The PDK used here is IHP SG13G2 with a modified .lib file: the timing, capacitance and power values were changed, while the .lef, .gds and wire RC files are unchanged. All results below are for the modified .lib, and differ from what the original PDK gives.

File: src/rtl/vend_dispense_ctrl_if.sv
// Coin-acceptor / dispenser signal bundle for the guffin vending controller.
// Handshake: each dispense request (guffin, quarter_out, halfDollar_out) is a level held
// until disp_ack is sampled high on a rising edge; the request drops on the following cycle.
interface vend_dispense_ctrl_if;
  logic       quarter_in;
  logic       halfDollar_in;
  logic       dollar_in;
  logic       cancel;
  logic       disp_ack;
  logic       guffin;
  logic       quarter_out;
  logic       halfDollar_out;
  logic       coin_reject;
  logic       fault;
  logic [3:0] credit;
  logic       state_high;
  logic       state_low;

  modport master (
    output quarter_in, halfDollar_in, dollar_in, cancel, disp_ack,
    input  guffin, quarter_out, halfDollar_out, coin_reject, fault, credit,
           state_high, state_low
  );

  modport slave (
    input  quarter_in, halfDollar_in, dollar_in, cancel, disp_ack,
    output guffin, quarter_out, halfDollar_out, coin_reject, fault, credit,
           state_high, state_low
  );
endinterface

File: src/rtl/vend_dispense_ctrl.sv
// Guffin vending controller: credits coins, requests a guffin at PRICE, pays change
// one coin at a time, and latches a fault when the dispenser stops acknowledging.
module vend_dispense_ctrl #(
  parameter int PRICE   = 3,
  parameter int TIMEOUT = 1000
) (
  input  logic                 CLK,
  input  logic                 RES,
  vend_dispense_ctrl_if.slave  bus
);
  localparam int CW = $clog2(TIMEOUT + 1);

  typedef enum logic [1:0] {
    COLLECT = 2'b00,
    VEND    = 2'b01,
    CHANGE  = 2'b10,
    FAULT   = 2'b11
  } state_t;

  state_t          state, state_nxt;
  logic [3:0]      credit, credit_nxt;
  logic            guffin, guffin_nxt;
  logic            q_req, q_req_nxt;
  logic            h_req, h_req_nxt;
  logic            reject, reject_nxt;
  logic            fault, fault_nxt;
  logic [CW-1:0]   wait_cnt, wait_cnt_nxt;

  logic [1:0]      coin_cnt;
  logic [3:0]      coin_val;
  logic [3:0]      sum;
  logic [3:0]      change_amt;
  logic            any_coin;
  logic            timed_out;

  assign coin_cnt   = 2'(bus.quarter_in) + 2'(bus.halfDollar_in) + 2'(bus.dollar_in);
  // One-hot coin pulses map directly onto their quarter-unit values 1/2/4.
  assign coin_val   = {1'b0, bus.dollar_in, bus.halfDollar_in, bus.quarter_in};
  assign sum        = credit + coin_val;
  assign any_coin   = (coin_cnt != 2'd0);
  assign change_amt = h_req ? 4'd2 : 4'd1;
  assign timed_out  = (wait_cnt == CW'(TIMEOUT - 1));

  always_ff @(posedge CLK) begin
    if (RES) begin
      state    <= COLLECT;
      credit   <= 4'd0;
      guffin   <= 1'b0;
      q_req    <= 1'b0;
      h_req    <= 1'b0;
      reject   <= 1'b0;
      fault    <= 1'b0;
      wait_cnt <= '0;
    end else begin
      state    <= state_nxt;
      credit   <= credit_nxt;
      guffin   <= guffin_nxt;
      q_req    <= q_req_nxt;
      h_req    <= h_req_nxt;
      reject   <= reject_nxt;
      fault    <= fault_nxt;
      wait_cnt <= wait_cnt_nxt;
    end
  end

  always_comb begin
    state_nxt    = state;
    credit_nxt   = credit;
    guffin_nxt   = guffin;
    q_req_nxt    = q_req;
    h_req_nxt    = h_req;
    reject_nxt   = 1'b0;
    fault_nxt    = fault;
    wait_cnt_nxt = wait_cnt;

    case (state)
      COLLECT: begin
        if (coin_cnt == 2'd1) begin
          if (sum >= 4'(PRICE)) begin
            state_nxt    = VEND;
            credit_nxt   = sum - 4'(PRICE);
            guffin_nxt   = 1'b1;
            wait_cnt_nxt = '0;
          end else begin
            credit_nxt = sum;
          end
        end else if (any_coin) begin
          reject_nxt = 1'b1;
        end else if (bus.cancel && credit != 4'd0) begin
          state_nxt    = CHANGE;
          h_req_nxt    = (credit >= 4'd2);
          q_req_nxt    = (credit < 4'd2);
          wait_cnt_nxt = '0;
        end
      end

      VEND: begin
        reject_nxt = any_coin;
        if (bus.disp_ack) begin
          guffin_nxt = 1'b0;
          if (credit != 4'd0) begin
            state_nxt    = CHANGE;
            h_req_nxt    = (credit >= 4'd2);
            q_req_nxt    = (credit < 4'd2);
            wait_cnt_nxt = '0;
          end else begin
            state_nxt = COLLECT;
          end
        end else if (timed_out) begin
          state_nxt  = FAULT;
          guffin_nxt = 1'b0;
          fault_nxt  = 1'b1;
        end else begin
          wait_cnt_nxt = wait_cnt + CW'(1);
        end
      end

      CHANGE: begin
        reject_nxt = any_coin;
        if (!(q_req || h_req)) begin
          // Idle gap after a paid coin: disp_ack is ignored, next coin requested.
          h_req_nxt    = (credit >= 4'd2);
          q_req_nxt    = (credit < 4'd2);
          wait_cnt_nxt = '0;
        end else if (bus.disp_ack) begin
          q_req_nxt  = 1'b0;
          h_req_nxt  = 1'b0;
          credit_nxt = credit - change_amt;
          if (credit == change_amt) begin
            state_nxt = COLLECT;
          end
        end else if (timed_out) begin
          state_nxt = FAULT;
          q_req_nxt = 1'b0;
          h_req_nxt = 1'b0;
          fault_nxt = 1'b1;
        end else begin
          wait_cnt_nxt = wait_cnt + CW'(1);
        end
      end

      default: begin
        reject_nxt = any_coin;
      end
    endcase
  end

  assign bus.guffin         = guffin;
  assign bus.quarter_out    = q_req;
  assign bus.halfDollar_out = h_req;
  assign bus.coin_reject    = reject;
  assign bus.fault          = fault;
  assign bus.credit         = credit;
  assign bus.state_high     = state[1];
  assign bus.state_low      = state[0];
endmodule

File: src/flat_wrapper.sv
// flat-port wrapper written by rule: the top's interface ports become plain ports
module vend_dispense_ctrl_flat 
#(
  parameter int PRICE   = 3,
  parameter int TIMEOUT = 1000
)
  (CLK, RES, bus_quarter_in, bus_halfDollar_in, bus_dollar_in, bus_cancel, bus_disp_ack, bus_guffin, bus_quarter_out, bus_halfDollar_out, bus_coin_reject, bus_fault, bus_credit, bus_state_high, bus_state_low);
  vend_dispense_ctrl_if bus_i ();
  input  logic CLK;
  input  logic RES;
  input wire logic [$bits(bus_i.quarter_in)-1:0] bus_quarter_in;
  input wire logic [$bits(bus_i.halfDollar_in)-1:0] bus_halfDollar_in;
  input wire logic [$bits(bus_i.dollar_in)-1:0] bus_dollar_in;
  input wire logic [$bits(bus_i.cancel)-1:0] bus_cancel;
  input wire logic [$bits(bus_i.disp_ack)-1:0] bus_disp_ack;
  output wire logic [$bits(bus_i.guffin)-1:0] bus_guffin;
  output wire logic [$bits(bus_i.quarter_out)-1:0] bus_quarter_out;
  output wire logic [$bits(bus_i.halfDollar_out)-1:0] bus_halfDollar_out;
  output wire logic [$bits(bus_i.coin_reject)-1:0] bus_coin_reject;
  output wire logic [$bits(bus_i.fault)-1:0] bus_fault;
  output wire logic [$bits(bus_i.credit)-1:0] bus_credit;
  output wire logic [$bits(bus_i.state_high)-1:0] bus_state_high;
  output wire logic [$bits(bus_i.state_low)-1:0] bus_state_low;
  assign bus_i.quarter_in = bus_quarter_in;
  assign bus_i.halfDollar_in = bus_halfDollar_in;
  assign bus_i.dollar_in = bus_dollar_in;
  assign bus_i.cancel = bus_cancel;
  assign bus_i.disp_ack = bus_disp_ack;
  assign bus_guffin = bus_i.guffin;
  assign bus_quarter_out = bus_i.quarter_out;
  assign bus_halfDollar_out = bus_i.halfDollar_out;
  assign bus_coin_reject = bus_i.coin_reject;
  assign bus_fault = bus_i.fault;
  assign bus_credit = bus_i.credit;
  assign bus_state_high = bus_i.state_high;
  assign bus_state_low = bus_i.state_low;
  vend_dispense_ctrl #(.PRICE(PRICE), .TIMEOUT(TIMEOUT)) u_core (.CLK(CLK), .RES(RES), .bus(bus_i));
endmodule
File: config.mk
export PLATFORM = ihp-sg13g2
export DESIGN_NAME = vend_dispense_ctrl_flat
export DESIGN_NICKNAME = d
export VERILOG_FILES = /design/src/rtl/vend_dispense_ctrl_if.sv /design/src/rtl/vend_dispense_ctrl.sv /design/src/flat_wrapper.sv
export SDC_FILE = /design/constraint.sdc
export NUM_CORES = 1
export LEC_CHECK = 0
export ABC_AREA = 1
export BUFFER_PORTS_ARGS = -buffer_cell sg13g2_buf_4
export CAP_MARGIN = 20
export CORE_MARGIN = 20
export CORE_UTILIZATION = 50
export CTS_CLUSTER_DIAMETER = 40
export DETAILED_ROUTE_END_ITERATION = 10
export LIB_FILES = /design/modified/sg13g2_stdcell_typ_1p20V_25C.lib
export PLACE_DENSITY = 0.7
export SLEW_MARGIN = 0
export SYNTH_ARGS = -nofsm -noshare
export SYNTH_HDL_FRONTEND = slang
export SYNTH_SLANG_ARGS = --single-unit
File: constraint.sdc
create_clock -name CLK -period 1.7 [get_ports CLK]
set_input_delay 0.085 -clock CLK [delete_from_list [all_inputs] [get_ports CLK]]
set_output_delay 0.085 -clock CLK [all_outputs]
set_load 0.03 [all_outputs]
File: ihp-sg13g2_excerpts/config.mk
# Some lines of ihp-sg13g2/config.mk
# A value set with ?= is a default, which the design's own settings replace.
export DONT_USE_CELLS += \
sg13g2_lgcp_1 \
sg13g2_sighold \
sg13g2_slgcp_1 \
sg13g2_dfrbp_2
export MIN_ROUTING_LAYER    ?= Metal2
export MAX_ROUTING_LAYER    ?= Metal5
File: ihp-sg13g2_excerpts/tech.lef
# Some lines of ihp-sg13g2/lef/sg13g2_tech.lef
LAYER Metal2
  TYPE ROUTING ;
  DIRECTION VERTICAL ;
  PITCH 0.48 ;
  WIDTH 0.20 ;
END Metal2
LAYER Metal3
  TYPE ROUTING ;
  DIRECTION HORIZONTAL ;
  PITCH 0.42 ;
  WIDTH 0.20 ;
END Metal3
LAYER Metal4
  TYPE ROUTING ;
  DIRECTION VERTICAL ;
  PITCH 0.48 ;
  WIDTH 0.20 ;
END Metal4
LAYER Metal5
  TYPE ROUTING ;
  DIRECTION HORIZONTAL ;
  PITCH 0.42 ;
  WIDTH 0.20 ;
END Metal5
# Some lines of ihp-sg13g2/lef/sg13g2_stdcell.lef
SITE CoreSite
  CLASS CORE ;
  SIZE 0.48 BY 3.78 ;
END CoreSite
File: ihp-sg13g2_excerpts/setRC.tcl
# Some lines of ihp-sg13g2/setRC.tcl
# Resistance in kohm and capacitance in pF, per um of wire. Final timing uses extracted values instead.
set_layer_rc -layer Metal2 -resistance 2.53519E-03 -capacitance 1.69121E-04
set_layer_rc -layer Metal3 -resistance 1.54329E-03 -capacitance 1.82832E-04
set_layer_rc -layer Metal4 -resistance 6.31424E-04 -capacitance 1.66454E-04
set_layer_rc -layer Metal5 -resistance 6.84051E-04 -capacitance 8.57431E-05
set_wire_rc -signal -resistance 2.07259E-03 -capacitance 1.73072E-04
set_wire_rc -clock -resistance 2.48603E-03 -capacitance 1.44812E-04
File: ihp-sg13g2_excerpts/modified/cells.lib
/* modified .lib (not the original values) */
/* An excerpt, not the whole library; the values are the modified ones that the flow read. It holds,
   for a selection of cell families, the type with the most instances after synthesis of run 1. It
   also covers part of the worst setup path after layout of run 1. Delay tables are given for some
   arcs of that path, cut to the rows and columns near its slews and loads. Of an arc's conditions,
   only those that set its delay on the path are kept. Further tables are examples, with their first
   few index points only. Everything else is left out. */
/* /design/modified/sg13g2_stdcell_typ_1p20V_25C.lib (modified) */
library (sg13g2_stdcell_typ_1p20V_25C) {
  delay_model : table_lookup;
  capacitive_load_unit (1,pf);
  leakage_power_unit : "1pW";
  time_unit : "1ns";
  voltage_unit : "1V";
  nom_voltage : 1.2;
  power_lut_template (POWER_7x7ds1) {
    variable_1 : input_transition_time;
    variable_2 : total_output_net_capacitance;
  }
  lu_table_template (TIMING_DELAY_7x7ds1) {
    variable_1 : input_net_transition;
    variable_2 : total_output_net_capacitance;
  }
  power_lut_template (passive_POWER_7x1ds1) {
    variable_1 : input_transition_time;
  }
  cell (sg13g2_a21oi_1) {
    area : 9.072;
    cell_leakage_power : 207.203;
    pin (Y) {
      direction : "output";
      function : "!((A1*A2)+B1)";
      timing () {
        related_pin : "A1";
        timing_sense : negative_unate;
        timing_type : combinational;
        cell_rise (TIMING_DELAY_7x7ds1) {
          index_1 ("0.0186, 0.0966, 0.174");
          index_2 ("0.001, 0.0234, 0.039");
          values ( \
            "0.0586378, 0.223379, 0.33592", \
            "0.0908097, 0.263952, 0.377024", \
            "0.108421, 0.298065, 0.412575" \
          );
        }
      }
    }
    pin (A1) {
      direction : "input";
      capacitance : 0.00301392;
      rise_capacitance : 0.00298592;
      fall_capacitance : 0.00304192;
    }
    pin (A2) {
      direction : "input";
      capacitance : 0.00304949;
      rise_capacitance : 0.00309582;
      fall_capacitance : 0.00300316;
    }
    pin (B1) {
      direction : "input";
      capacitance : 0.00287829;
      rise_capacitance : 0.0029488;
      fall_capacitance : 0.00280779;
    }
  }
  cell (sg13g2_and3_1) {
    area : 12.7008;
    cell_leakage_power : 230.259;
    pin (X) {
      direction : "output";
      function : "(A*B*C)";
      timing () {
        related_pin : "A";
        timing_sense : positive_unate;
        timing_type : combinational;
        cell_rise (TIMING_DELAY_7x7ds1) {
          index_1 ("0.0186, 0.0966");
          index_2 ("0.001, 0.0234");
          values ( \
            "0.101587, 0.187024", \
            "0.137521, 0.223534" \
          );
        }
      }
    }
    pin (A) {
      direction : "input";
      capacitance : 0.00240893;
      rise_capacitance : 0.00240217;
      fall_capacitance : 0.00241569;
    }
    pin (B) {
      direction : "input";
      capacitance : 0.00238869;
      rise_capacitance : 0.0024287;
      fall_capacitance : 0.00234868;
    }
    pin (C) {
      direction : "input";
      capacitance : 0.00239636;
      rise_capacitance : 0.00244778;
      fall_capacitance : 0.00234493;
    }
  }
  cell (sg13g2_buf_1) {
    area : 7.2576;
    pin (X) {
      direction : "output";
      function : "A";
      timing () {
        related_pin : "A";
        timing_sense : positive_unate;
        timing_type : combinational;
        cell_rise (TIMING_DELAY_7x7ds1) {
          index_1 ("0.0186, 0.0966");
          index_2 ("0.001, 0.0234, 0.039");
          values ( \
            "0.0591441, 0.137225, 0.18908", \
            "0.0987394, 0.177581, 0.229521" \
          );
        }
      }
    }
    pin (A) {
      direction : "input";
      capacitance : 0.00248973;
      rise_capacitance : 0.002522;
      fall_capacitance : 0.00245746;
    }
  }
  cell (sg13g2_buf_4) {
    area : 14.5152;
    cell_leakage_power : 610.611;
    pin (X) {
      direction : "output";
      function : "A";
    }
    pin (A) {
      direction : "input";
      capacitance : 0.00407237;
      rise_capacitance : 0.00424512;
      fall_capacitance : 0.00389962;
    }
  }
  cell (sg13g2_dfrbpq_1) {
    area : 48.9888;
    cell_leakage_power : 617.724;
    pin (Q) {
      direction : "output";
      function : "IQ";
      timing () {
        related_pin : "CLK";
        timing_sense : non_unate;
        timing_type : rising_edge;
        cell_rise (TIMING_DELAY_7x7ds1) {
          index_1 ("0.0186, 0.0966, 0.174");
          index_2 ("0.0234, 0.039");
          values ( \
            "0.350058, 0.418498", \
            "0.410329, 0.478952", \
            "0.450695, 0.5193" \
          );
        }
      }
    }
    pin (CLK) {
      direction : "input";
      capacitance : 0.00279738;
      rise_capacitance : 0.00299904;
      fall_capacitance : 0.0025621;
      internal_power () {
        rise_power (passive_POWER_7x1ds1) {
          index_1 ("0.0186, 0.0966, 0.174");
          values ( \
            "0.0141399, 0.0136454, 0.0136792" \
          );
        }
      }
    }
    pin (D) {
      direction : "input";
      capacitance : 0.00143382;
      rise_capacitance : 0.00142363;
      fall_capacitance : 0.00144402;
    }
    pin (RESET_B) {
      direction : "input";
      capacitance : 0.00513753;
      rise_capacitance : 0.00514756;
      fall_capacitance : 0.00512916;
    }
    ff (IQ,IQN) {
      clear : "RESET_B'";
      clocked_on : "CLK";
      next_state : "D";
    }
  }
  cell (sg13g2_inv_1) {
    area : 5.4432;
    cell_leakage_power : 69.3035;
    pin (Y) {
      direction : "output";
      function : "!(A)";
      timing () {
        related_pin : "A";
        timing_sense : negative_unate;
        timing_type : combinational;
        cell_rise (TIMING_DELAY_7x7ds1) {
          index_1 ("0.0186, 0.0966");
          index_2 ("0.001, 0.0234, 0.039");
          values ( \
            "0.0255002, 0.105272, 0.15889", \
            "0.0493934, 0.15795, 0.213704" \
          );
        }
      }
    }
    pin (A) {
      direction : "input";
      capacitance : 0.00295347;
      rise_capacitance : 0.00300678;
      fall_capacitance : 0.00290018;
    }
  }
  cell (sg13g2_nand2_1) {
    area : 7.2576;
    cell_leakage_power : 108.869;
    pin (Y) {
      direction : "output";
      function : "!(A*B)";
      internal_power () {
        related_pin : "B";
        rise_power (POWER_7x7ds1) {
          index_1 ("0.0186, 0.0966, 0.174");
          index_2 ("0.001, 0.0234");
          values ( \
            "0.00226342, 0.00243461", \
            "0.00208641, 0.00227666", \
            "0.0022214, 0.0022051" \
          );
        }
      }
    }
    pin (A) {
      direction : "input";
      capacitance : 0.00271277;
      rise_capacitance : 0.00275198;
      fall_capacitance : 0.00267357;
    }
    pin (B) {
      direction : "input";
      capacitance : 0.00279943;
      rise_capacitance : 0.00291027;
      fall_capacitance : 0.00268859;
    }
  }
  cell (sg13g2_nand3_1) {
    area : 9.072;
    pin (Y) {
      direction : "output";
      function : "!(A*B*C)";
      timing () {
        related_pin : "B";
        timing_sense : negative_unate;
        timing_type : combinational;
        cell_rise (TIMING_DELAY_7x7ds1) {
          index_1 ("0.0186, 0.0966");
          index_2 ("0.001, 0.0234, 0.039");
          values ( \
            "0.0316048, 0.099612, 0.145972", \
            "0.0610403, 0.145973, 0.193584" \
          );
        }
      }
    }
    pin (A) {
      direction : "input";
      capacitance : 0.00270698;
      rise_capacitance : 0.0027408;
      fall_capacitance : 0.00267317;
    }
    pin (B) {
      direction : "input";
      capacitance : 0.00282892;
      rise_capacitance : 0.00292802;
      fall_capacitance : 0.00272983;
    }
    pin (C) {
      direction : "input";
      capacitance : 0.00280042;
      rise_capacitance : 0.00291423;
      fall_capacitance : 0.0026866;
    }
  }
  cell (sg13g2_nor2_1) {
    area : 7.2576;
    cell_leakage_power : 140.141;
    pin (Y) {
      direction : "output";
      function : "!(A+B)";
      timing () {
        related_pin : "B";
        timing_sense : negative_unate;
        timing_type : combinational;
        cell_rise (TIMING_DELAY_7x7ds1) {
          index_1 ("0.0966, 0.174, 0.3294, 0.6408");
          index_2 ("0.001, 0.0234");
          values ( \
            "0.0653165, 0.227571", \
            "0.0791551, 0.264823", \
            "0.098041, 0.33025", \
            "0.123467, 0.428578" \
          );
        }
      }
      internal_power () {
        related_pin : "B";
        rise_power (POWER_7x7ds1) {
          index_1 ("0.0186, 0.0966");
          index_2 ("0.001, 0.0234");
          values ( \
            "0.00210409, 0.00249764", \
            "0.00202551, 0.00225905" \
          );
        }
      }
    }
    pin (A) {
      direction : "input";
      capacitance : 0.00258458;
      rise_capacitance : 0.00256035;
      fall_capacitance : 0.0026088;
    }
    pin (B) {
      direction : "input";
      capacitance : 0.0024812;
      rise_capacitance : 0.00254385;
      fall_capacitance : 0.00241854;
    }
  }
  cell (sg13g2_o21ai_1) {
    area : 9.072;
    cell_leakage_power : 115.242;
    pin (Y) {
      direction : "output";
      function : "!((A1+A2)*B1)";
      timing () {
        related_pin : "A1";
        timing_sense : negative_unate;
        timing_type : combinational;
        cell_rise (TIMING_DELAY_7x7ds1) {
          index_1 ("0.0186, 0.0966, 0.174");
          index_2 ("0.001, 0.0234");
          values ( \
            "0.0768677, 0.257171", \
            "0.109651, 0.294437", \
            "0.130967, 0.32633" \
          );
        }
      }
    }
    pin (A1) {
      direction : "input";
      capacitance : 0.00310183;
      rise_capacitance : 0.00318705;
      fall_capacitance : 0.00301661;
    }
    pin (A2) {
      direction : "input";
      capacitance : 0.00307335;
      rise_capacitance : 0.00324534;
      fall_capacitance : 0.00290137;
    }
    pin (B1) {
      direction : "input";
      capacitance : 0.00295286;
      rise_capacitance : 0.00303565;
      fall_capacitance : 0.00287007;
    }
  }
  cell (sg13g2_or2_1) {
    area : 9.072;
    cell_leakage_power : 130.98;
    pin (X) {
      direction : "output";
      function : "(A+B)";
      timing () {
        related_pin : "A";
        timing_sense : positive_unate;
        timing_type : combinational;
        cell_rise (TIMING_DELAY_7x7ds1) {
          index_1 ("0.0186, 0.0966, 0.174");
          index_2 ("0.001, 0.0234");
          values ( \
            "0.0631307, 0.137022", \
            "0.104754, 0.179231", \
            "0.131597, 0.207048" \
          );
        }
      }
    }
    pin (A) {
      direction : "input";
      capacitance : 0.00254281;
      rise_capacitance : 0.00253308;
      fall_capacitance : 0.00255254;
    }
    pin (B) {
      direction : "input";
      capacitance : 0.00236603;
      rise_capacitance : 0.00241943;
      fall_capacitance : 0.00231263;
    }
  }
  cell (sg13g2_tiehi) {
    area : 7.2576;
    cell_leakage_power : 85.9378;
    pin (L_HI) {
      direction : "output";
      function : "1";
    }
  }
  cell (sg13g2_xor2_1) {
    area : 14.5152;
    cell_leakage_power : 197.754;
    pin (X) {
      direction : "output";
      function : "(A^B)";
      timing () {
        related_pin : "A";
        timing_sense : positive_unate;
        timing_type : combinational;
        when : "!B";
        cell_rise (TIMING_DELAY_7x7ds1) {
          index_1 ("0.0186, 0.0966, 0.174, 0.3294");
          index_2 ("0.001, 0.0234");
          values ( \
            "0.0890759, 0.254994", \
            "0.13479, 0.299868", \
            "0.165679, 0.329973", \
            "0.211214, 0.374605" \
          );
        }
      }
      timing () {
        related_pin : "B";
        timing_sense : positive_unate;
        timing_type : combinational;
        when : "!A";
        cell_rise (TIMING_DELAY_7x7ds1) {
          index_1 ("0.0966, 0.174, 0.3294");
          index_2 ("0.001, 0.0234, 0.039");
          values ( \
            "0.131658, 0.293677, 0.404809", \
            "0.15806, 0.320173, 0.431292", \
            "0.197041, 0.359552, 0.470936" \
          );
        }
      }
    }
    pin (A) {
      direction : "input";
      capacitance : 0.00494093;
      rise_capacitance : 0.00499974;
      fall_capacitance : 0.00488212;
    }
    pin (B) {
      direction : "input";
      capacitance : 0.00441662;
      rise_capacitance : 0.00448642;
      fall_capacitance : 0.00434683;
    }
  }
}
# results with the modified .lib
== After elaboration in Yosys (flattened, before gate mapping) ==
Index checks and enable logic that the tools add are counted.

* Output and inout port bits: 11
* Word-level logic and storage cells: 107
* Flip-flop bits (word level): 21
* Input port bits: 7

* Eq/ne operators: 22
* Reductions and logical operators: 15
* Muxes and demuxes: 53
* Add/sub/neg operators: 6
* Magnitude comparators: 3

{| class="wikitable"
|+ Operators by type and width
! kind !! count
|-
| $mux 10 || 9
|-
| $pmux 10 s3 || 1
|-
| $mux 1 || 22
|-
| $mux 2 || 11
|-
| $mux 4 || 4
|-
| $reduce_and 6->1 || 2
|-
| $add 10x1->10 const B || 1
|-
| $eq 10x10->1 const B || 1
|-
| $ne 2x1->1 const B || 5
|-
| $ne 3x2->1 const B || 3
|-
| $ne 3x3->1 const B || 3
|-
| $ge 4x2->1 const B || 2
|-
| $ne 2x2->1 const B || 4
|-
| $pmux 4 s2 || 1
|-
| $reduce_and 4->1 || 2
|-
| $reduce_bool 2->1 || 4
|-
| $reduce_and 7->1 || 1
|-
| $pmux 1 s3 || 2
|-
| $pmux 2 s3 || 1
|-
| $add 4x3->4 || 1
|-
| $eq 2x1->1 const B || 2
|-
| $eq 4x4->1 || 1
|-
| $lt 4x2->1 const B || 1
|-
| $ne 4x3->1 const B || 1
|-
| 13 further kinds || 14
|}

== Depth between registers and ports, before layout ==
Gate-level depths: netlist of run 1.

* Depth in word-level cells: 6
* Mapped depth: 14
* Depth with buffers taken out: 14

== Least setup slack after synthesis of run 1 ==
OpenSTA, ideal clock, no wires.

* Path kind: register to register
* Start: reg u_core.credit[0], in the netlist u_core.bus.credit[0]
* End: reg u_core.state[0]
* Data arrival time: 1.487 ns
* Path slack: 0.021 ns
* Cell stages (with the launch flop): 11
* Library setup time: 0.192 ns
* Path buffers: 1
* Clock period less this slack: 1.679 ns
* Required time: 1.508 ns
* Cells stage by stage: dfrbpq_1 -> nand2_2 -> o21ai_1 -> xor2_1 -> nor2_2 -> nand3_1 -> buf_4 -> nand3_1 -> nand2_1 -> nand2_1 -> nor2_1

* Longest elaborated chain between the ends: 4
* Elaborated cells on any way between the ends: 9
* Those cells by class: add/sub: 1; order compare: 1; eq/ne: 4; reduce/logical: 3

{| class="wikitable"
|+ Ends and longest elaborated chain
! element !! RTL line !! RTL
|-
| from (decl) || vend_dispense_ctrl.sv:21 || <nowiki>logic [3:0] credit, credit_nxt;</nowiki>
|-
| from (signal assigned) || vend_dispense_ctrl.sv:56 || <nowiki>credit <= credit_nxt;</nowiki>
|-
| $add 4x3->4 or $reduce_bool 4->1 (tied branches) || vend_dispense_ctrl.sv:39, vend_dispense_ctrl.sv:89 ||
|-
| $ge 4x2->1 or $logic_and 1x1->1 (tied branches) || vend_dispense_ctrl.sv:79, vend_dispense_ctrl.sv:89 ||
|-
| $ne 3x3->1 (no source line) or $ne 3x1->1 (tied branches) || - ||
|-
| $reduce_and 6->1 (no source line) * || - ||
|-
| to (signal assigned) || vend_dispense_ctrl.sv:55 || <nowiki>state <= state_nxt;</nowiki>
|-
| to (decl) || vend_dispense_ctrl.sv:20 || <nowiki>state_t state, state_nxt;</nowiki>
|}

Mark *: on every way between the ends. The rest lies on a longest branch, timed or not.
A chain may end at the register's enable or synchronous reset.

== Worst setup path after layout of run 1 ==
* Start: reg u_core.credit[2], in the netlist u_core.bus.credit[2]
* End: reg u_core.state[1]

* Longest elaborated chain between the ends: 4
* Elaborated cells on any way between the ends: 12
* Those cells by class: add/sub: 1; order compare: 1; eq/ne: 4; mux: 3; reduce/logical: 3

{| class="wikitable"
|+ Ends and longest elaborated chain
! element !! RTL line !! RTL
|-
| $add 4x3->4 or $reduce_bool 4->1 (tied branches) || vend_dispense_ctrl.sv:39, vend_dispense_ctrl.sv:89, vend_dispense_ctrl.sv:101 ||
|-
| $ge 4x2->1, or another cell as far along || vend_dispense_ctrl.sv:79 || <nowiki>if (sum >= 4'(PRICE)) begin</nowiki>
|-
| $ne 3x3->1 (no source line), or another cell as far along || - ||
|-
| $reduce_and 6->1 (no source line) or $pmux 2 s3 (tied branches) || - ||
|}

Parallel ways exist; a longest one is shown, timed or not.

== Use of the excerpt's cells after synthesis of run 1 ==
{| class="wikitable"
|+ Cells by type
! cell !! count !! area of all instances (um2)
|-
| nand2_1 || 59 || 428.2
|-
| nor2_1 || 39 || 283.0
|-
| inv_1 || 32 || 174.2
|-
| dfrbpq_1 || 21 || 1,028.8
|-
| a21oi_1 || 15 || 136.1
|-
| o21ai_1 || 14 || 127.0
|-
| nand3_1 || 13 || 117.9
|-
| xor2_1 || 4 || 58.1
|-
| buf_4 || 3 || 43.5
|-
| and3_1 || 1 || 12.7
|-
| or2_1 || 1 || 9.1
|-
| tiehi || 1 || 7.3
|-
| types not in the excerpt (15) || 52 || 535.1
|-
| all cells || 255 || 2,961.0
|}

== Cell delays on the worst setup path of the routed design of run 1 ==
Extracted parasitics: loads include the wires, and delays are computed at the effective capacitance, not at the whole load.

* Path kind: register to register
* Clock arrival at the launching flip-flop: 0.2374 ns

{| class="wikitable"
|+ Arcs
! cell !! timing arc !! edge in and out !! wire delay to the input (ns) !! input slew (ns) !! load capacitance (pF) !! arc delay (ns) !! arrival at the output (ns)
|-
| dfrbpq_1 || CLK->Q || rise->rise || 0.0000 || 0.0583 || 0.0238 || 0.3824 || 0.6198
|-
| xor2_1 || B->X || rise->rise || 0.0002 || 0.1620 || 0.0097 || 0.2168 || 0.8368
|-
| xor2_1 || A->X || rise->rise || 0.0001 || 0.1327 || 0.0093 || 0.2104 || 1.0473
|-
| nor2_2 || B->Y || rise->fall || 0.0000 || 0.1386 || 0.0113 || 0.0785 || 1.1258
|-
| nand3_1 || B->Y || fall->rise || 0.0002 || 0.0519 || 0.0146 || 0.0898 || 1.2158
|-
| buf_1 || A->X || rise->rise || 0.0002 || 0.0916 || 0.0044 || 0.1081 || 1.3242
|-
| nand3_1 || A->Y || rise->fall || 0.0000 || 0.0358 || 0.0201 || 0.1794 || 1.5036
|-
| nor2_1 || B->Y || fall->rise || 0.0004 || 0.2083 || 0.0081 || 0.1456 || 1.6495
|-
| nor2_2 || A->Y || rise->fall || 0.0001 || 0.1237 || 0.0044 || 0.0683 || 1.7180
|}

* Data arrival time: 1.7180 ns
* Required time: 1.7536 ns
* Path slack: 0.0356 ns

# results with the modified .lib
==> results of run 1 <==
## routing by layer
layer / vias to the layer above / track usage, % / part of all wire, %
Metal2: 719 / 14.35 / 51
Metal5: - / 0 / 0
Metal1: 948 / - / -
Metal3: 33 / 9.935 / 46
Metal4: 0 / 0 / 3.1
## where the power goes
group | switching (mW) | internal, mW
Combinational | 0.659 | 0.515
Sequential | 0.0587 | 1.06
Clock | 0.124 | 0.122
## cell type report
cell class	instances	area (sq um)	area share, %
Sequential cell	21	1036	28.18
Tie cell	21	152.4	4.146
Clock inverter	3	16.33	0.4442
Timing Repair Buffer	48	491.7	13.38
Inverter	35	203.2	5.528
Multi-Input combinational cell	193	1704	46.35
Clock buffer	5	72.58	1.974
## logic make-up after synthesis
group	after synthesis
buffers and inverters	40
and+or+nand+nor	154
AOI/OAI and AO/OA	33
other	1
DFF	21
xor gates and xnor gates	6
## worst max-delay path: stages, from the launching register on
cell and delay, ps:
dfrbpq_1 380, xor2_1 220, xor2_1 210, nor2_2 80, nand3_1 90, buf_1 110
nand3_1 180, nor2_1 150, nor2_2 70
## cell usage in the layout, fill, tap and decap left out, drive strengths merged
cell type  synthesis  routed
nand2             62      62
buf                5      53
nor2              41      41
inv               35      38
tiehi              1      21
dfrbpq            21      21
nor2b             15      15
a21oi             15      15
o21ai             14      14
nand3             13      13
nand4             10      10
nor3               5       5
xor2               4       4
nand3b             3       3
a22oi              3       3
xnor2              2       2
nand2b             2       2
and2               1       1
a21o               1       1
and3               1       1
or2                1       1
## how the worst max path moves through the flow
| stage | from | end | slack, ps |
|---|---|---|---|
| floorplan | u_core.bus.credit[0] | u_core.state[0] | 20 |
| global placement | u_core.bus.credit[0] | u_core.wait_cnt[0] | 80 |
| detailed placement | u_core.bus.credit[0] | u_core.wait_cnt[0] | 50 |
| CTS | u_core.bus.credit[0] | u_core.wait_cnt[0] | 10 |
| global route | u_core.bus.credit[0] | u_core.state[1] | -80 |
| finish | u_core.bus.credit[2] | u_core.state[1] | 40 |
## sequential cells by signal, indices dropped and copies added, names as in the netlist
register                   flops
u_core.state                   2
u_core.bus.guffin              1
u_core.bus.quarter_out         1
u_core.bus.coin_reject         1
u_core.bus.halfDollar_out      1
u_core.bus.fault               1
u_core.wait_cnt               10
u_core.bus.credit              4
## per-stage QoR
| stage | hold WS [ps] | utilization [%] |
|---|---|---|
| detailed placement | 282.6 | 63.82 |
| floorplan | 164.9 | - |
| global route | 3.898 | 67.06 |
| global placement | 283.1 | 63.82 |
| CTS | 15.81 | 65.44 |
| finish | 27.34 | 67.06 |
## timing repair
action                                  in CTS  in global routing
endpoints found under the hold margin        0                  0
resized for setup                            0                 15
endpoints found under the setup margin       0                 16
setup buffers                                0                  4
hold buffers                                 0                  0
==> flow_summary.json, run 1 <==
{
  "period_minus_slack_ps": 1664,
  "drtPass1Iterations": 4,
  "area_growth_pct": 24.14,
  "yosysWarnings": 1,
  "whs_path_depth": 2,
  "nWellTaps": 0,
  "finalPower_mw": 2.538,
  "preCtsSetupSlack_ps": 46.76,
  "crit_type": "reg -> reg",
  "fp.dieW_um": 117.0,
  "drv_fanout": 0,
  "synth_area_sq_mm": 0.002961,
  "dp_hpwl_mm": 4.475,
  "wl_metal3_mm": 2.612,
  "portBuffers": 17,
  "route.detailed.drc": 0,
  "initial_utilization_pct": 54.02,
  "finalHoldViolCount": 0,
  "wirelength_mm": 5.698,
  "min_from": "RES",
  "core_sq_mm": 0.005481,
  "cts_tree": "done",
  "ant_nets": 0,
  "whs_endpoint": "u_core.bus.quarter_out",
  "overflow": 0,
  "fin_tns_setup_ps": 0,
  "ioPinCount": 18,
  "synth_top_cells_by_area": "dfrbpq_1 35%, nand2_1 14%, nor2_1 9.6%",
  "r2r_setup_slack_ps": 40,
  "drive_above_1_share_pct": 14.42,
  "setup_viol": 0,
  "post_dp_cell_area_sq_mm": 0.003498,
  "min_path_type": "in -> reg",
  "diodes": 0,
  "yosysUniqueCellTypes": 27,
  "rr_worst_depth": 8,
  "cp-end-kind": "register",
  "dieHeight_um": 117.0,
  "slew_violations": 0,
  "wl_metal4_um": 178,
  "setup_ws_ps": 35.61,
  "synth-compound-area-share_pct": 10.41,
  "worst-path-max-fanout": 5,
  "wl_metal2_mm": 2.908,
  "final_nets": 332,
  "num_vias": 1700,
  "grt_pass1_vias": 1675,
  "via_per_inst": 5.215,
  "rows": 19,
  "final_cell_area_sq_mm": 0.003676,
  "stdcell_count": 326,
  "synth_xor_area_share_pct": 2.941,
  "grt_first_pass_wirelength_mm": 9.381,
  "synth_cells": 255,
  "synth_common_cells": "59 x nand2_1, 39 x nor2_1, 32 x inv_1, 21 x dfrbpq_1",
  "avgSynthCellArea_sq_um": 11.61,
  "rsz0062_at_grt": "true",
  "cts_buffer_depth": 2,
  "worstPathRequired_ps": 1750,
  "cp.arrival_ps": 1720,
  "synth-simple-area-share_pct": 42.83,
  "peakVddDrop_mv": 11.76,
  "reg2reg_from": "u_core.bus.credit[2]",
  "worstMarginPinSlew_ps": 208.3,
  "synth.most_common_cell": "nand2_1",
  "cts_max_level": 2,
  "maxSlewHeadroom_pct": 91.69,
  "synthFlopType": "dfrbpq_1",
  "ys_seq_elements": 21,
  "dp.cells": 314,
  "numCtsBuffers": 5,
  "wl_per_cell_um": 17.48,
  "status": "complete, no violations",
  "min_period_over_period_pct": 97.91,
  "clk_latency_ps": 240,
  "cp-start-kind": "register",
  "dieArea_sq_mm": 0.01368,
  "p_leak_nw": 188.8,
  "finalClockSkew_ps": 6.347,
  "p_per_area_mw_per_mm2": 690.5,
  "track_usage_pct": 5.939,
  "r2r-end": "u_core.state[1]",
  "clock_sinks": 21,
  "synth_top_cell_area_share_pct": 34.74,
  "gp_congestion": 0.4726,
  "ys_seq_area_share_pct": 34.74,
  "fmax_mhz": 600.8,
  "synth_top_cell_by_area": "dfrbpq_1",
  "antenna_found_initial": 0,
  "cts.clk_slew.worst_paths_ps": 60,
  "drv_cap": 0,
  "grt_max_degree": 9,
  "synth_comb_area_leader": "simple AND/OR/NAND/NOR gates",
  "cts-root-buf": "buf_4",
  "synthMuxAreaShare_pct": 0,
  "fillers": 309,
  "drt_iter0_drc": 136
}
(Power assumes the default switching activity.)
==> run 2: changes to the inputs <==
--- a/config.mk
+++ b/config.mk
@@ -9,11 +9,12 @@
 export BUFFER_PORTS_ARGS = -buffer_cell sg13g2_buf_4
 export CAP_MARGIN = 20
 export CORE_MARGIN = 20
-export CORE_UTILIZATION = 50
+export CORE_UTILIZATION = 55
 export CTS_CLUSTER_DIAMETER = 40
+export CTS_CLUSTER_SIZE = 4
 export DETAILED_ROUTE_END_ITERATION = 10
 export LIB_FILES = /design/modified/sg13g2_stdcell_typ_1p20V_25C.lib
-export PLACE_DENSITY = 0.7
+export PLACE_DENSITY = 0.76
 export SLEW_MARGIN = 0
 export SYNTH_ARGS = -nofsm -noshare
 export SYNTH_HDL_FRONTEND = slang
# results with the modified .lib
==> flow_summary.json, run 2 (same netlist as run 1, synthesis figures left out) <==
{
  "antenna_found_initial": 0,
  "slowest_delay_ps": 350,
  "final_cell_area_sq_mm": 0.003638,
  "worstPathRequired_ps": 1740,
  "wl_metal2_mm": 2.863,
  "cts_max_level": 2,
  "seq_area_sq_mm": 0.001034,
  "cts-root-buf": "buf_4",
  "dieHeight_um": 113.4,
  "fillers": 279,
  "final_cell_mix": "58 x nand2_1, 37 x nor2_1, 33 x inv_1",
  "drt_iter0_drc": 139,
  "drv_fanout": 0,
  "min_path_type": "in -> reg",
  "wl_per_cell_um": 17.45,
  "cp-start-kind": "register",
  "min_period_over_period_pct": 94.22,
  "setup_viol": 0,
  "grt_max_degree": 9,
  "num_vias": 1761,
  "fin_tns_setup_ps": 0,
  "final_nets": 328,
  "cp-end-kind": "register",
  "worstMarginPinSlew_ps": 287.9,
  "gp_congestion": 0.4737,
  "p_per_area_mw_per_mm2": 690.8,
  "multiInputGateArea_sq_mm": 0.001696,
  "portBuffers": 17,
  "crit_chain": "xor2_1 > xor2_1 > nor2_2 > nand3_1 > nand3_1 > buf_8 > nor2b_1 > nor2b_1 > nor2_1",
  "ioPinCount": 18,
  "wl_metal3_mm": 2.551,
  "dp_hpwl_mm": 4.414,
  "finalClockSkew_ps": 12.60,
  "drv_cap": 0,
  "slew_violations": 0,
  "reg_top3": "u_core.wait_cnt: 10 flops, u_core.bus.credit: 4 flops, u_core.state: 2 flops",
  "post_dp_cell_area_sq_mm": 0.003473,
  "area_growth_pct": 22.86,
  "grt_pass1_vias": 1707,
  "peakVddDrop_mv": 6.295,
  "via_per_inst": 5.469,
  "wl_metal4_um": 206,
  "grt_first_pass_wirelength_mm": 9.352,
  "status": "complete, no violations",
  "setup_ws_ps": 98.18,
  "period_minus_slack_ps": 1602,
  "cts_tree": "done",
  "track_usage_pct": 6.515,
  "fp.dieW_um": 113.4,
  "overflow": 0,
  "diodes": 0,
  "preCtsSetupSlack_ps": 65.87,
  "critPathTopFamily": "simple AND/OR/NAND/NOR gates",
  "largest_reg_flops": 10,
  "initial_utilization_pct": 59.65,
  "drtPass1Iterations": 4,
  "numCtsBuffers": 5,
  "finalHoldViolCount": 0,
  "ant_nets": 0,
  "rsz0062_at_grt": "true",
  "rows": 18,
  "p_leak_nw": 138.9,
  "drive_above_1_share_pct": 13.66,
  "slowest_stage": "dfrbpq_1",
  "dieArea_sq_mm": 0.01285,
  "cts.clk_slew.worst_paths_ps": 60,
  "top_layer": "Metal4",
  "route.detailed.drc": 0,
  "clk_latency_ps": 240,
  "wirelength_mm": 5.620,
  "layout_commonest_cell": "nand2_1",
  "nWellTaps": 0,
  "core_sq_mm": 0.004964,
  "largest_register": "u_core.wait_cnt",
  "crit_type": "reg -> reg",
  "path_buf_inv": 1,
  "cp.arrival_ps": 1650,
  "maxSlewHeadroom_pct": 88.52,
  "worst-path-max-fanout": 8,
  "fmax_mhz": 624.3,
  "cts_buffer_depth": 2,
  "clock_sinks": 21
}
## run 2: timing repair
action                                  4_1_cts  5_1_grt
endpoints found under the setup margin        0       17
hold buffers                                  0        0
setup buffers                                 0        5
hold endpoints to repair                      0        0
gates resized for setup                       0       14
## run 2: path summary, 6_finish.rpt
| kind | from | endpoint | slack, ps | depth (start not counted) |
|---|---|---|---|---|
| worst max register to register | u_core.bus.credit[2] | u_core.wait_cnt[9] | 100 | 9 |
| worst max-delay path | u_core.bus.credit[2] | u_core.wait_cnt[9] | 100 | 9 |
| worst min-delay path | RES | u_core.bus.halfDollar_out | 30 | 2 |
| worst min register to register | u_core.bus.guffin | u_core.bus.guffin | 470 | 2 |
## run 2: routing by layer
layer / vias up / global-route usage (%)
Metal1: 938 / -
Metal2: 776 / 16.28
Metal3: 47 / 10.50
Metal4: 0 / 0
Metal5: - / 0
## run 2: final cells by class
cell class                 count  area share [%]
multi-input combinational    193           46.63
sequential                    21           28.43
timing repair buffer          44           12.62
inverter                      35           5.686
tie                           21           4.190
clock buffer                   5           1.995
clock inverter                 3          0.4489
## run 2: power breakdown
part,switching [mW],internal (mW)
combinational,0.651,0.498
sequential,0.0538,1.06
clock,0.130,0.122
total,0.835,1.68
## run 2: through the flow
step / power [mW] / hold WS, ps / instances / util (%)
floorplan: 1.881 / 164.9 / 275 / -
detailed placement: 2.202 / 283.0 / 311 / 69.96
CTS: 2.450 / 25.67 / 319 / 71.75
finish: 2.513 / 28.29 / 322 / 73.28
global placement: 2.190 / 281.6 / 311 / 69.96
global route: 2.681 / 22.14 / 322 / 73.28
==> run 3: changes to the inputs <==
--- a/config.mk
+++ b/config.mk
@@ -6,7 +6,7 @@
 export NUM_CORES = 1
 export LEC_CHECK = 0
 export ABC_AREA = 1
-export BUFFER_PORTS_ARGS = -buffer_cell sg13g2_buf_4
+export BUFFER_PORTS_ARGS = -buffer_cell sg13g2_buf_2
 export CAP_MARGIN = 20
 export CORE_MARGIN = 20
 export CORE_UTILIZATION = 55
# results with the modified .lib
==> flow_summary.json, run 3 (same netlist as run 1, synthesis figures left out) <==
{
  "reg2reg_from": "u_core.bus.credit[1]",
  "ant_nets": 0,
  "grt_pass1_vias": 1723,
  "final_nets": 334,
  "fp.dieW_um": 113.4,
  "power.switching_uw": 861.1,
  "num_vias": 1735,
  "via_per_inst": 5.290,
  "worst-path-max-fanout": 8,
  "numCtsBuffers": 5,
  "clock_sinks": 21,
  "core_sq_mm": 0.004964,
  "slew_violations": 0,
  "drv_cap": 0,
  "setup_ws_ps": 56.93,
  "whs_endpoint": "u_core.bus.halfDollar_out",
  "power_frac_comb_pct": 45.7,
  "layout_commonest_cell": "nand2_1",
  "wirelength_mm": 5.872,
  "largest_reg_flops": 10,
  "cp-end-kind": "register",
  "min_path_type": "in -> reg",
  "cts_tree": "done",
  "p_seq_share_pct": 44.4,
  "r2r_setup_slack_ps": 60,
  "rsz0062_at_grt": "true",
  "rows": 18,
  "min_from": "RES",
  "period_minus_slack_ps": 1643,
  "setup_viol": 0,
  "swShare_pct": 33.97,
  "dieHeight_um": 113.4,
  "route.detailed.drc": 0,
  "largest_register": "u_core.wait_cnt",
  "p_int_mw": 1.673,
  "crit_type": "reg -> reg",
  "clock_power_share_pct": 9.9,
  "r2r-end": "u_core.wait_cnt[4]",
  "wl_per_cell_um": 17.90,
  "drt_iter0_drc": 107,
  "reg_top3": "u_core.wait_cnt: 10 flops, u_core.bus.credit: 4 flops, u_core.state: 2 flops",
  "portBuffers": 17,
  "initial_utilization_pct": 59.65,
  "min_period_over_period_pct": 96.65,
  "clk_latency_ps": 240,
  "grt_first_pass_wirelength_mm": 9.367,
  "nWellTaps": 0,
  "cts-root-buf": "buf_4",
  "drtPass1Iterations": 4,
  "cts_buffer_depth": 2,
  "cts.clk_slew.worst_paths_ps": 60,
  "ioPinCount": 18,
  "status": "complete, no violations",
  "antenna_found_initial": 0,
  "rr_worst_depth": 12,
  "final_cell_mix": "55 x nand2_1, 33 x inv_1, 32 x nor2_1",
  "worstPathRequired_ps": 1760,
  "finalHoldViolCount": 0,
  "cp-start-kind": "register",
  "grt_max_degree": 9,
  "drv_fanout": 0,
  "fillers": 265,
  "cp.arrival_ps": 1700,
  "whs_path_depth": 2,
  "cts_max_level": 2,
  "p_leak_nw": 143.1,
  "final_cell_area_sq_mm": 0.003643,
  "p_per_area_mw_per_mm2": 695.7,
  "fmax_mhz": 608.6,
  "worstMarginPinSlew_ps": 274.4,
  "preCtsSetupSlack_ps": 57.74,
  "track_usage_pct": 6.614,
  "peakVddDrop_mv": 8.871,
  "dp_hpwl_mm": 4.375,
  "drive_above_1_share_pct": 17.99,
  "dieArea_sq_mm": 0.01285,
  "overflow": 0,
  "maxSlewHeadroom_pct": 89.06,
  "finalClockSkew_ps": 9.373,
  "gp_congestion": 0.4705,
  "post_dp_cell_area_sq_mm": 0.003377,
  "area_growth_pct": 23.04,
  "diodes": 0
}
[run 3: through the flow]
stage                     std cells  hold WS (ps)  util, %  total power, mW  TNS, ps
after detailed placement        310         290.6    68.02            2.148        0
after global placement          310         285.9    68.02            2.138        0
after floorplan                 275         164.9        -            1.881        0
after global routing            328         16.31    73.39            2.704    -1077
after CTS                       318         19.49    69.81            2.397        0
final                           328         26.32    73.39            2.535        0
[run 3: worst max-delay path by stage]
stage / endpoint / cells past startpoint / start
2_1_floorplan: u_core.state[0] / 10 / u_core.bus.credit[0]
3_3_place_gp: u_core.wait_cnt[1] / 11 / u_core.bus.credit[1]
3_5_place_dp: u_core.wait_cnt[6] / 12 / u_core.bus.credit[1]
4_1_cts: u_core.wait_cnt[0] / 11 / u_core.bus.credit[1]
5_1_grt: u_core.wait_cnt[6] / 12 / u_core.bus.credit[1]
6_report: u_core.wait_cnt[4] / 12 / u_core.bus.credit[1]
[run 3: worst max-delay path, stage by stage (launching register included)]
cell and delay (ps):
dfrbpq_2 350, nor2_2 60, o21ai_1 150, nand2_1 110, nand2_1 70, nand2_2 50, nand2_2 50, nand3_1 150
nand3_1 90, buf_4 160, inv_2 70, nor2_1 90, nor2_2 60
[run 3: layout make-up]
cell class,count,area (sq um),area share [%]
clock buffers,5,72.58,1.992
clock inverters,3,16.33,0.4482
inverters,35,203.2,5.578
multi-input cells,193,1725,47.36
flip-flops and latches,21,1038,28.49
tie cells,21,152.4,4.183
repair buffers,50,435.5,11.95
[run 3: power groups by stage]
stage | Combinational [mW] | Clock (mW) | Sequential (mW)
floorplan | 0.680 | 0 | 1.20
global placement | 1.02 | 0 | 1.12
detailed placement | 1.02 | 0 | 1.13
CTS | 1.03 | 0.255 | 1.11
global route | 1.29 | 0.280 | 1.13
finish | 1.16 | 0.252 | 1.13
[run 3: what timing repair did]
item	in CTS	in global routing
resized for setup	0	26
endpoints found under the setup margin	0	16
hold buffers	0	0
setup buffers	0	10
[run 3: routing by layer]
metal | track usage (%) | wire (um) | vias up
Metal3 | 10.79 | 2544 | 36
Metal5 | 0 | 0 | -
Metal4 | 0 | 168 | 0
Metal1 | - | - | 952
Metal2 | 16.35 | 3159 | 747
